$ cat src/rtl/pc_fetch_if.sv
// Instruction-memory fetch handshake between the PC fetch controller and imem.
interface pc_fetch_if;
   logic        imem_req;
   logic [31:0] imem_addr;
   logic        imem_ack;

   modport master (output imem_req, output imem_addr, input imem_ack);
   modport slave  (input imem_req, input imem_addr, output imem_ack);
endinterface

$ cat src/rtl/pc_fetch_controller.sv
// PC register and single-outstanding instruction fetch sequencer for the MIPS IF stage.
// Redirects arriving mid-fetch are held pending and squash the fetch when it completes.
module pc_fetch_controller #(
   parameter logic [31:0] RESET_VECTOR = 32'h0000_0000,
   parameter logic [31:0] EXC_VECTOR   = 32'h0000_0080
) (
   input  logic        clk,
   input  logic        reset,
   input  logic        stall,
   input  logic        halt,
   input  logic        branch_valid,
   input  logic [31:0] branch_target,
   input  logic        jump_valid,
   input  logic [31:0] jump_target,
   input  logic        exc_valid,
   input  logic [31:0] exc_pc,
   pc_fetch_if.master  imem,
   output logic [31:0] pc_out,
   output logic        inst_valid,
   output logic [31:0] fetch_pc,
   output logic [31:0] epc,
   output logic        halted
);
   localparam int unsigned AW = 32;
   localparam logic [AW-1:0] ALIGN_MASK = ~AW'(3);

   typedef enum logic [1:0] {IDLE, REQ, HALT} state_t;

   state_t        state, state_d;
   logic [AW-1:0] pc_d, epc_d, fetch_pc_d, pend_target, pend_target_d;
   logic          inst_valid_d, pend_valid, pend_valid_d, pend_exc, pend_exc_d;
   logic          halt_req, halt_req_d, req_q;

   // Redirect arriving this cycle, resolved by priority exc > jump > branch.
   logic          rd_valid;
   logic [AW-1:0] rd_target;
   assign rd_valid  = exc_valid | jump_valid | branch_valid;
   assign rd_target = exc_valid  ? (EXC_VECTOR & ALIGN_MASK) :
                      jump_valid ? (jump_target & ALIGN_MASK) :
                                   (branch_target & ALIGN_MASK);

   // Merge with the pending redirect; a pending exception is only displaced by another exception.
   logic          keep_pend, merge_valid, merge_exc;
   logic [AW-1:0] merge_target;
   assign keep_pend    = pend_valid & pend_exc & ~exc_valid;
   assign merge_valid  = pend_valid | rd_valid;
   assign merge_target = (rd_valid && !keep_pend) ? rd_target : pend_target;
   assign merge_exc    = (rd_valid && !keep_pend) ? exc_valid : pend_exc;

   assign imem.imem_req  = req_q;
   assign imem.imem_addr = pc_out;

   always_ff @(posedge clk) begin
      if (reset) begin
         state       <= IDLE;
         pc_out      <= RESET_VECTOR & ALIGN_MASK;
         epc         <= '0;
         fetch_pc    <= '0;
         inst_valid  <= 1'b0;
         pend_valid  <= 1'b0;
         pend_exc    <= 1'b0;
         pend_target <= '0;
         halt_req    <= 1'b0;
         req_q       <= 1'b0;
         halted      <= 1'b0;
      end else begin
         state       <= state_d;
         pc_out      <= pc_d;
         epc         <= epc_d;
         fetch_pc    <= fetch_pc_d;
         inst_valid  <= inst_valid_d;
         pend_valid  <= pend_valid_d;
         pend_exc    <= pend_exc_d;
         pend_target <= pend_target_d;
         halt_req    <= halt_req_d;
         req_q       <= (state_d == REQ);
         halted      <= (state_d == HALT);
      end
   end

   always_comb begin
      state_d       = state;
      pc_d          = pc_out;
      epc_d         = epc;
      fetch_pc_d    = fetch_pc;
      inst_valid_d  = 1'b0;
      pend_valid_d  = pend_valid;
      pend_exc_d    = pend_exc;
      pend_target_d = pend_target;
      halt_req_d    = halt_req | halt;

      if (exc_valid) epc_d = exc_pc;

      case (state)
         IDLE: begin
            if (rd_valid) pc_d = rd_target;
            if (halt_req_d)  state_d = HALT;
            else if (!stall) state_d = REQ;
         end
         REQ: begin
            if (imem.imem_ack) begin
               if (merge_valid) begin
                  pc_d         = merge_target;
                  pend_valid_d = 1'b0;
                  pend_exc_d   = 1'b0;
               end else begin
                  inst_valid_d = 1'b1;
                  fetch_pc_d   = pc_out;
                  pc_d         = pc_out + AW'(4);
               end
               if (halt_req_d) state_d = HALT;
               else if (stall) state_d = IDLE;
               else            state_d = REQ;
            end else if (rd_valid) begin
               pend_valid_d  = 1'b1;
               pend_target_d = merge_target;
               pend_exc_d    = merge_exc;
            end
         end
         HALT: state_d = HALT;
         default: state_d = IDLE;
      endcase
   end
endmodule

$ cat src/flat_wrapper.sv
// flat-port wrapper written by rule: the top's interface ports become plain ports
module pc_fetch_controller_flat 
#(
   parameter logic [31:0] RESET_VECTOR = 32'h0000_0000,
   parameter logic [31:0] EXC_VECTOR   = 32'h0000_0080
)
  (clk, reset, stall, halt, branch_valid, branch_target, jump_valid, jump_target, exc_valid, exc_pc, pc_out, inst_valid, fetch_pc, epc, halted, imem_imem_req, imem_imem_addr, imem_imem_ack);
  pc_fetch_if imem_i ();
  input  logic clk;
  input  logic reset;
  input  logic stall;
  input  logic halt;
  input  logic branch_valid;
  input  logic [31:0] branch_target;
  input  logic jump_valid;
  input  logic [31:0] jump_target;
  input  logic exc_valid;
  input  logic [31:0] exc_pc;
  output logic [31:0] pc_out;
  output logic inst_valid;
  output logic [31:0] fetch_pc;
  output logic [31:0] epc;
  output logic halted;
  output wire logic [$bits(imem_i.imem_req)-1:0] imem_imem_req;
  output wire logic [$bits(imem_i.imem_addr)-1:0] imem_imem_addr;
  input wire logic [$bits(imem_i.imem_ack)-1:0] imem_imem_ack;
  assign imem_imem_req = imem_i.imem_req;
  assign imem_imem_addr = imem_i.imem_addr;
  assign imem_i.imem_ack = imem_imem_ack;
  pc_fetch_controller #(.RESET_VECTOR(RESET_VECTOR), .EXC_VECTOR(EXC_VECTOR)) u_core (.clk(clk), .reset(reset), .stall(stall), .halt(halt), .branch_valid(branch_valid), .branch_target(branch_target), .jump_valid(jump_valid), .jump_target(jump_target), .exc_valid(exc_valid), .exc_pc(exc_pc), .imem(imem_i), .pc_out(pc_out), .inst_valid(inst_valid), .fetch_pc(fetch_pc), .epc(epc), .halted(halted));
endmodule
$ cat config.mk
export PLATFORM = asap7
export DESIGN_NAME = pc_fetch_controller_flat
export DESIGN_NICKNAME = d
export VERILOG_FILES = /design/src/rtl/pc_fetch_if.sv /design/src/rtl/pc_fetch_controller.sv /design/src/flat_wrapper.sv
export SDC_FILE = /design/constraint.sdc
export NUM_CORES = 1
export LEC_CHECK = 0
export BUFFER_PORTS_ARGS = -buffer_cell BUFx2_ASAP7_75t_R
export CAP_MARGIN = 5
export CORE_MARGIN = 1
export CORE_UTILIZATION = 55
export CORNER = WC
export CTS_CLUSTER_SIZE = 8
export DETAILED_ROUTE_END_ITERATION = 6
export PLACE_DENSITY_LB_ADDON = 0.08
export SYNTH_ARGS = -nofsm -noshare
export SYNTH_HDL_FRONTEND = slang
export SYNTH_SLANG_ARGS = --single-unit
export TNS_END_PERCENT = 30
$ cat constraint.sdc
# times in ps, capacitances in fF
create_clock -name clk -period 633 [get_ports clk]
set_input_delay 94.95 -clock clk [delete_from_list [all_inputs] [get_ports clk]]
set_output_delay 94.95 -clock clk [all_outputs]
set_load 1 [all_outputs]
Yosys cells after proc, flatten, opt, wreduce, memory -nomap -nowiden
Cells that the tools add are included.
W data, S select, Z words.
{"block": "op_classes", "n_addsub": 1, "n_eq_ne": 7, "mux": 20, "bitwise": 10, "n_reduce_logical": 12}
{"operator": "$mux W32", "n": 6}
{"operator": "$pmux W32 S2", "n": 1}
{"operator": "$add A32 B3 Y32 const B", "n": 1}
{"operator": "$reduce_and A3 Y1", "n": 4}
{"operator": "$mux W1", "n": 8}
{"operator": "$mux W2", "n": 4}
{"operator": "$pmux W2 S3", "n": 1}
{"operator": "$reduce_bool A2 Y1", "n": 3}
{"operator": "$eq A2 B1 Y1 const B", "n": 2}
{"operator": "$eq A2 B2 Y1 const B", "n": 2}
{"operator": "$ne A2 B1 Y1 const B", "n": 2}
{"operator": "$not A1 Y1", "n": 4}
{"operator": "$or A1 B1 Y1", "n": 4}
{"operator": "$reduce_and A4 Y1", "n": 1}
{"operator": "$reduce_or A3 Y1", "n": 1}
{"operator": "$and A1 B1 Y1", "n": 2}
{"operator": "$logic_not A2 Y1", "n": 1}
{"operator": "$ne A2 B2 Y1 const B", "n": 1}
{"operator": "$logic_and A1 B1 Y1", "n": 1}
{"operator": "$logic_not A1 Y1", "n": 1}
{"block": "totals", "register_bits": 136}

Longest topological paths before layout
Gate-level depths: netlist of run 1.
{"block": "logic_depth", "ltp_word": 8, "ltp_mapped": 9, "ltp_nobuf": 6}

Worst setup path before layout of run 1
Ideal clock, no wire load.
{"block": "synth_timing", "path_kind": "reg2reg", "start": "register u_core.pc_out[4] (netlist: u_core.imem.imem_addr[4])", "end": "register u_core.pc_out[24] (netlist: u_core.imem.imem_addr[24])", "arrival_ps": 555.0, "required_time_ps": 624.8, "slack_ps": 69.7, "path_stages_with_launch": 9, "path_cell_list": "DFFHQNx1 > OR5x1 > OR4x1 > OR5x1 > BUFx3 > OR4x1 > AND2x2 > AO32x1 > BUFx3"}
{"block": "synth_between", "elab_chain_cells": 4}
{"item": "from (decl)", "line_no": "pc_fetch_controller.sv:18", "source": "output logic [31:0] pc_out,"}
{"item": "from (signal assigned)", "line_no": "pc_fetch_controller.sv:56", "source": "pc_out <= RESET_VECTOR & ALIGN_MASK;"}
{"item": "from (signal assigned)", "line_no": "pc_fetch_controller.sv:68", "source": "pc_out <= pc_d;"}
{"item": "$add A32 B3 Y32", "line_no": "pc_fetch_controller.sv:109", "source": "pc_d = pc_out + AW'(4);"}
{"item": "$mux W32", "line_no": "pc_fetch_controller.sv:102", "source": "if (merge_valid) begin"}
{"item": "$mux W32", "line_no": "pc_fetch_controller.sv:101", "source": "if (imem.imem_ack) begin"}
{"item": "$pmux W32 S2", "line_no": "pc_fetch_controller.sv:94", "source": "case (state)"}
Every way passes these cells. The select of a mux whose other input is x is not followed.
A chain may end at the register's enable or synchronous reset.

Worst setup path in the final report of run 1
{"block": "layout_timing", "start": "register u_core.pc_out[2] (netlist: u_core.imem.imem_addr[2])", "end": "register u_core.pc_out[18] (netlist: u_core.imem.imem_addr[18])"}
Same word-level chain as after synthesis.

==> results of run 1 <==
-- cells in the mapped netlist, types with 2 or more instances --
library cell  instances
OR3x1                33
OR4x1                18
XNOR2x2               2
AO21x1               75
OA33x2                3
INVx1               126
OA21x2               44
AOI21x1              13
BUFx2               201
OR5x1                 5
OA211x2             103
AOI221x1              6
AND4x1                3
OR2x2                 7
OA222x2               2
AO222x2               2
AO221x1              15
NAND2x1              93
DFFHQNx1            134
AOI211x1             12
BUFx3                 2
AND3x1               11
AND2x2               48
OAI21x1              16
AO32x1                3
NOR3x1                2
NOR2x1               19
-- power by group through the flow --
stage | Combinational [W] | Sequential (W) | Clock, W
3_5_place_dp | 0.0000869 | 0.000225 | 0
2_1_floorplan | 0.0000717 | 0.000222 | 0
4_1_cts | 0.0000870 | 0.000219 | 0.000271
5_1_grt | 0.0000914 | 0.000220 | 0.000278
6_report | 0.0000866 | 0.000219 | 0.000269
3_3_place_gp | 0.0000864 | 0.000225 | 0
-- worst max-delay path, stage by stage, from the launching register on --
cell and delay [ps]:
DFFHQNx1 105, OR5x1 106, OR4x1 95, OR3x1 93
XNOR2x2 54, OA211x2 49, AOI211x1 22
-- per-stage QoR --
stage / cells / instance area (sq um) / utilization [%]
finish: 1189 / 130.0 / 62.76
global route: 1189 / 130.0 / 62.76
CTS: 1189 / 130.0 / 62.76
detailed placement: 1157 / 122.5 / 59.17
global placement: 1157 / 122.5 / 59.17
floorplan: 1004 / 115.8 / -
-- cell type report --
| class | count | share of cell area (%) |
|---|---|---|
| Clock buffer | 27 | 5.138 |
| Sequential cell | 134 | 30.07 |
| Tap cell | 106 | 2.378 |
| Inverter | 126 | 4.308 |
| Timing Repair Buffer | 250 | 14.16 |
| Clock inverter | 5 | 0.5834 |
| Multi-Input combinational cell | 541 | 43.37 |
-- cell families (layout without fill, tap and decap cells) --
logic type	count (synthesis)	count (layout)	share of synthesized area (%)
AND/OR/NAND/NOR	240	240	18.72
XOR/XNOR	3	3	0.4156
buffers and inverters	329	408	17.57
AO/OA/AOI/OAI	298	298	29.55
flip-flops	134	134	33.75
-- per-layer routing --
layer	wire length [microns]	up-vias
M7	0	-
M6	0	0
M5	107	0
M4	342	120
M3	1040	573
M2	1039	4660
M1	-	3419
-- worst min-delay path by stage --
stage | startpoint | to | slack, ps | cells past startpoint
floorplan | u_core.pend_target[20]$_SDFFE_PP0P_ | u_core.pend_target[20]$_SDFFE_PP0P_ | 81 | 1
global placement | u_core.pend_target[16]$_SDFFE_PP0P_ | u_core.pend_target[16]$_SDFFE_PP0P_ | 83 | 1
detailed placement | u_core.pend_target[16]$_SDFFE_PP0P_ | u_core.pend_target[16]$_SDFFE_PP0P_ | 83 | 1
CTS | halt | u_core.halt_req$_SDFF_PP0_ | 11 | 2
global route | halt | u_core.halt_req$_SDFF_PP0_ | 7 | 2
finish | halt | u_core.halt_req$_SDFF_PP0_ | 14 | 2
-- state kept, by name, summed over array words and instances, names as in the netlist --
name,count
u_core.epc,32
u_core.fetch_pc,32
u_core.imem.imem_addr,32
u_core.pend_target,32
u_core.state,2
u_core.halt_req,1
u_core.inst_valid,1
u_core.pend_exc,1
u_core.pend_valid,1
==> qor.yml, run 1 <==
totalWireLength_microns: 2530
seqCellArea_sq_um: 39.07
top_usage_layer: "M2"
crit_fanout: 8
finalHoldViolCount: 0
setup_tns_ps: 0
multiInputGateArea_sq_um: 56.37
outcome: "completed"
grt_pass1_wl_microns: 3934
p_leak_nw: 1677
fmax_mhz: 1794
required_ps: 726
rsz0062_at_grt: "no"
vdd_drop_max_v: 0.001774
tightest_slew_ps: 249.0
synth_top_cells_by_area: "DFFHQNx1 (34%), BUFx2 (13%), OA211x2 (10%)"
cts_setup_buffers: 0
syn_to_final_growth_pct: 12.27
r2r_end: "u_core.imem.imem_addr[18]$_SDFFE_PP0P_"
portBuffers: 230
holdWs_ps: 13.89
netSwitchingPower_w: 0.0001379
post-route-period-util_pct: 88.08
cts_buffers: 17
skew_ps: 7.614
io-pin-count: 235
setup_viol: 0
m2_usage_pct: 27.51
n_fill_cell: 1209
cap_violations: 0
finalMaxSlewViolations: 0
cts.sinks: 134
use_m4_pct: 5.320
grt-ovfl-total: 0
worstSetupPathType: "flop to flop"
reg2regPathDepth: 6
fp.coreArea_sq_um: 207.1
grt_start_max_net_pins: 67
cts.clk_slew.worst_paths_ps: 24
switching_share_pct: 23.98
die_h_microns: 16.51
rows: 53
syn_area_sq_um: 115.8
avgSynthCellArea_sq_um: 0.1153
setup.worst_path.start_class: "flop"
fin_crit_ps: 557.5
ys_ff_latch: 134
power.share.sequential_pct: 38.1
r2r-start: "u_core.imem.imem_addr[2]$_SDFFE_PP0P_"
grt_pass1_vias: 7753
dieArea_sq_um: 272.5
htree_levels: 4
drc: 0
ys_warn_count: 1
synth_top_area_share_pct: 33.75
via_per_inst: 7.378
gr-usage-m3_pct: 19.09
drive_above_1_share_pct: 46.35
cts_root_buf: "BUFx4"
grt.total_usage_pct: 11.22
diodes: 0
vias: 8772
synth_top_area_cell: "DFFHQNx1"
cts_hold_buffers: 0
post_cts_resized: 0
drt-wirelength-per-cell_microns: 2.128
die-width_microns: 16.51
drtIter0Drc: 298
startpoint: "u_core.imem.imem_addr[2]$_SDFFE_PP0P_"
ys.flop_type: "DFFHQNx1"
crit_path_end: "u_core.imem.imem_addr[18]$_SDFFE_PP0P_"
layout_common_cells: "BUFx2 (245), DFFHQNx1 (134), INVx1 (123)"
ff2ff_setup_slack_ps: 75
slew_headroom_pct: 22.18
ant_nets: 0
pre_cts_slack_ps: 41.59
nets: 1174
clock_path_buffers: 2
ys_seq_area_share_pct: 33.75
yosysUniqueCellTypes: 33
layout_commonest_cell: "BUFx2"
cp.arrival_ps: 650
drtPass1Iterations: 4
start_util_pct: 55.90
setup_slack_ps: 75.47
pwr-share-comb_pct: 15.1
cts_tree: "done"
synth_fp_nets: 1108
pwr-share-clk_pct: 46.8
hold_path_class: "primary input to flop"
async_reset_ff_share_pct: 0
syn-instance-count: 1004
endpoint_kind: "flop"
hpwl_microns: 1848
power_density_mw_per_mm2: 4425
p_int_w: 0.0004355
clk_latency_ps: 123
routabilityCongestion: 0.5722
power_w: 0.0005752
Note: power is estimated with default switching activity, not from simulation.
==> run 2: changes to the inputs <==
- CORE_UTILIZATION: 55 -> 40
==> run 2 against run 1 <==
- final cell count increased by 1.9%
- hold slack got worse by 1.8 ps
- setup slack improved by 0.85 ps
- clock skew increased by 0.56 ps
- non-clock buffer count increased by 5
- global-route usage decreased by 2.1 points
- critical path type unchanged
- combinational power increased by 2%
==> qor.yml, run 2 (same netlist as run 1, synthesis figures left out) <==
fp.coreArea_sq_um: 283.8  # was 207.1 sq um
crit_fanout: 7  # was 8
cp_num_buf_inv: 0  # unchanged
cp.arrival_ps: 648  # was 650 ps
drive_above_1_share_pct: 46.60  # was 46.35%
drtIter0Drc: 220  # was 298
wl_m2_microns: 1237  # was 1039 microns
use_m4_pct: 3.721  # was 5.320%
grt-ovfl-total: 0  # unchanged
routed-wl-m3_microns: 1163  # was 1040 microns
max_stage_delay_ps: 107  # was 106 ps
vdd_drop_max_v: 0.001738  # was 0.001774 V
skew_ps: 8.171  # was 7.614 ps
finish.instance_area_sq_um: 129.9  # was 130.0 sq um
m4_length_microns: 253  # was 342 microns
die-width_microns: 19.01  # was 16.51 microns
grt_pass1_wl_microns: 4214  # was 3934 microns
grt_pass1_vias: 7876  # was 7753
post-route-period-util_pct: 87.94  # was 88.08%
setup_tns_ps: 0  # unchanged
endpoint_kind: "flop"  # unchanged
post_cts_resized: 0  # unchanged
routabilityCongestion: 0.5617  # was 0.5722
cts.sinks: 134  # unchanged
crit_chain: "OR5x1 -> OR4x1 -> OR5x1 -> OR4x1 -> AO21x1 -> AOI221x1"  # was OR5x1 -> OR4x1 -> OR3x1 -> XNOR2x2 -> OA211x2 -> AOI211x1
start_util_pct: 40.78  # was 55.90%
clk_latency_ps: 124  # was 123 ps
rows: 62  # was 53
p_leak_nw: 1652  # was 1677 nW
totalWireLength_microns: 2767  # was 2530 microns
worstSetupPathType: "flop to flop"  # unchanged
path_depth: 6  # unchanged
grt.total_usage_pct: 9.138  # was 11.22%
gr-usage-m3_pct: 15.92  # was 19.09%
top_usage_layer: "M2"  # unchanged
hold_path_class: "primary input to flop"  # unchanged
reg2regPathDepth: 6  # unchanged
htree_levels: 4  # unchanged
cap_violations: 0  # unchanged
fmax_mhz: 1796  # was 1794 MHz
hp-start: "halt"  # unchanged
finalMaxSlewViolations: 0  # unchanged
r2r-start: "u_core.imem.imem_addr[2]$_SDFFE_PP0P_"  # unchanged
whs_path_depth: 2  # unchanged
tightest_slew_ps: 239.3  # was 249.0 ps
grt_start_max_net_pins: 60  # was 67
m2_usage_pct: 22.67  # was 27.51%
setup_viol: 0  # unchanged
required_ps: 725  # was 726 ps
syn_to_final_growth_pct: 12.23  # was 12.27%
layout_common_cells: "BUFx2 (250), DFFHQNx1 (134), INVx1 (123)"  # was BUFx2 (245), DFFHQNx1 (134), INVx1 (123)
setup.worst_path.start_class: "flop"  # unchanged
power_density_mw_per_mm2: 4154  # was 4425 mW/mm^2
cts_setup_buffers: 0  # unchanged
n_fill_cell: 1585  # was 1209
die_h_microns: 19.01  # was 16.51 microns
cts_root_buf: "BUFx4"  # unchanged
layout_commonest_cell: "BUFx2"  # unchanged
post_dp_cell_area_sq_um: 123.4  # was 122.5 sq um
ant_nets: 0  # unchanged
cts_hold_buffers: 0  # unchanged
hpwl_microns: 2035  # was 1848 microns
power_w: 0.0005397  # was 0.0005752 W
clock_path_buffers: 2  # unchanged
slew_headroom_pct: 25.22  # was 22.18%
rsz0062_at_grt: "no"  # unchanged
drc: 0  # unchanged
crit_path_top_delay_cell: "OR5x1"  # unchanged
startpoint: "u_core.imem.imem_addr[2]$_SDFFE_PP0P_"  # unchanged
vias: 8743  # was 8772
finalHoldViolCount: 0  # unchanged
via_per_inst: 7.214  # was 7.378
dieArea_sq_um: 361.5  # was 272.5 sq um
diodes: 0  # unchanged
holdWs_ps: 12.11  # was 13.89 ps
outcome: "completed"  # unchanged
io-pin-count: 235  # unchanged
cpLargestDelayFamily: "simple AND/OR/NAND/NOR gates"  # unchanged
drt-wirelength-per-cell_microns: 2.283  # was 2.128 microns
fin_crit_ps: 556.7  # was 557.5 ps
cts_buffers: 17  # unchanged
portBuffers: 230  # unchanged
cts_tree: "done"  # unchanged
cts.clk_slew.worst_paths_ps: 24  # about the same
drtPass1Iterations: 4  # unchanged
nets: 1179  # was 1174
[run 2: cell count changes in the layout (fill, tap and decap cells not counted), sizes merged]
cell     change
INV          +2
CKINVDC      +1
BUF          +2
[run 2: cell type report]
class	instances	area [sq um]	share of cell area, %
Sequential cell	134	39.07	30.08
Timing Repair Buffer	255	18.78	14.45
Multi-Input combinational cell	541	56.37	43.38
Clock buffer	24	5.234	4.029
Clock inverter	8	1.254	0.9651
Tap cell	124	3.616	2.783
Inverter	126	5.599	4.309
[run 2: path summary, 6_finish.rpt]
check,slack (ps),endpoint
setup reg to reg,76,u_core.imem.imem_addr[25]$_SDFFE_PP0P_
hold / removal,12,u_core.halt_req$_SDFF_PP0_
setup / recovery,76,u_core.imem.imem_addr[25]$_SDFFE_PP0P_
hold reg to reg,85,u_core.pend_target[16]$_SDFFE_PP0P_
[run 2: per-layer routing]
layer / share of wire (%) / vias up
M6: 0 / 0
M7: 0 / -
M5: 4.0 / 0
M3: 42 / 496
M1: - / 3429
M4: 9.1 / 124
M2: 45 / 4694
[run 2: metrics by stage]
step | util, % | std cells | setup WS (ps)
6_report | 45.77 | 1212 | 76.32
5_1_grt | 45.77 | 1212 | 57.58
4_1_cts | 45.77 | 1212 | 78.68
3_5_place_dp | 43.49 | 1180 | 84.91
3_3_place_gp | 43.49 | 1180 | 88.49
2_1_floorplan | - | 1004 | 69.74
[run 2: power by group]
group | total (W) | switching [W] | internal [W]
Sequential | 0.000219 | 0.00000997 | 0.000208
Clock | 0.000233 | 0.0000892 | 0.000143
Combinational | 0.0000882 | 0.0000418 | 0.0000453
Total | 0.000540 | 0.000141 | 0.000397
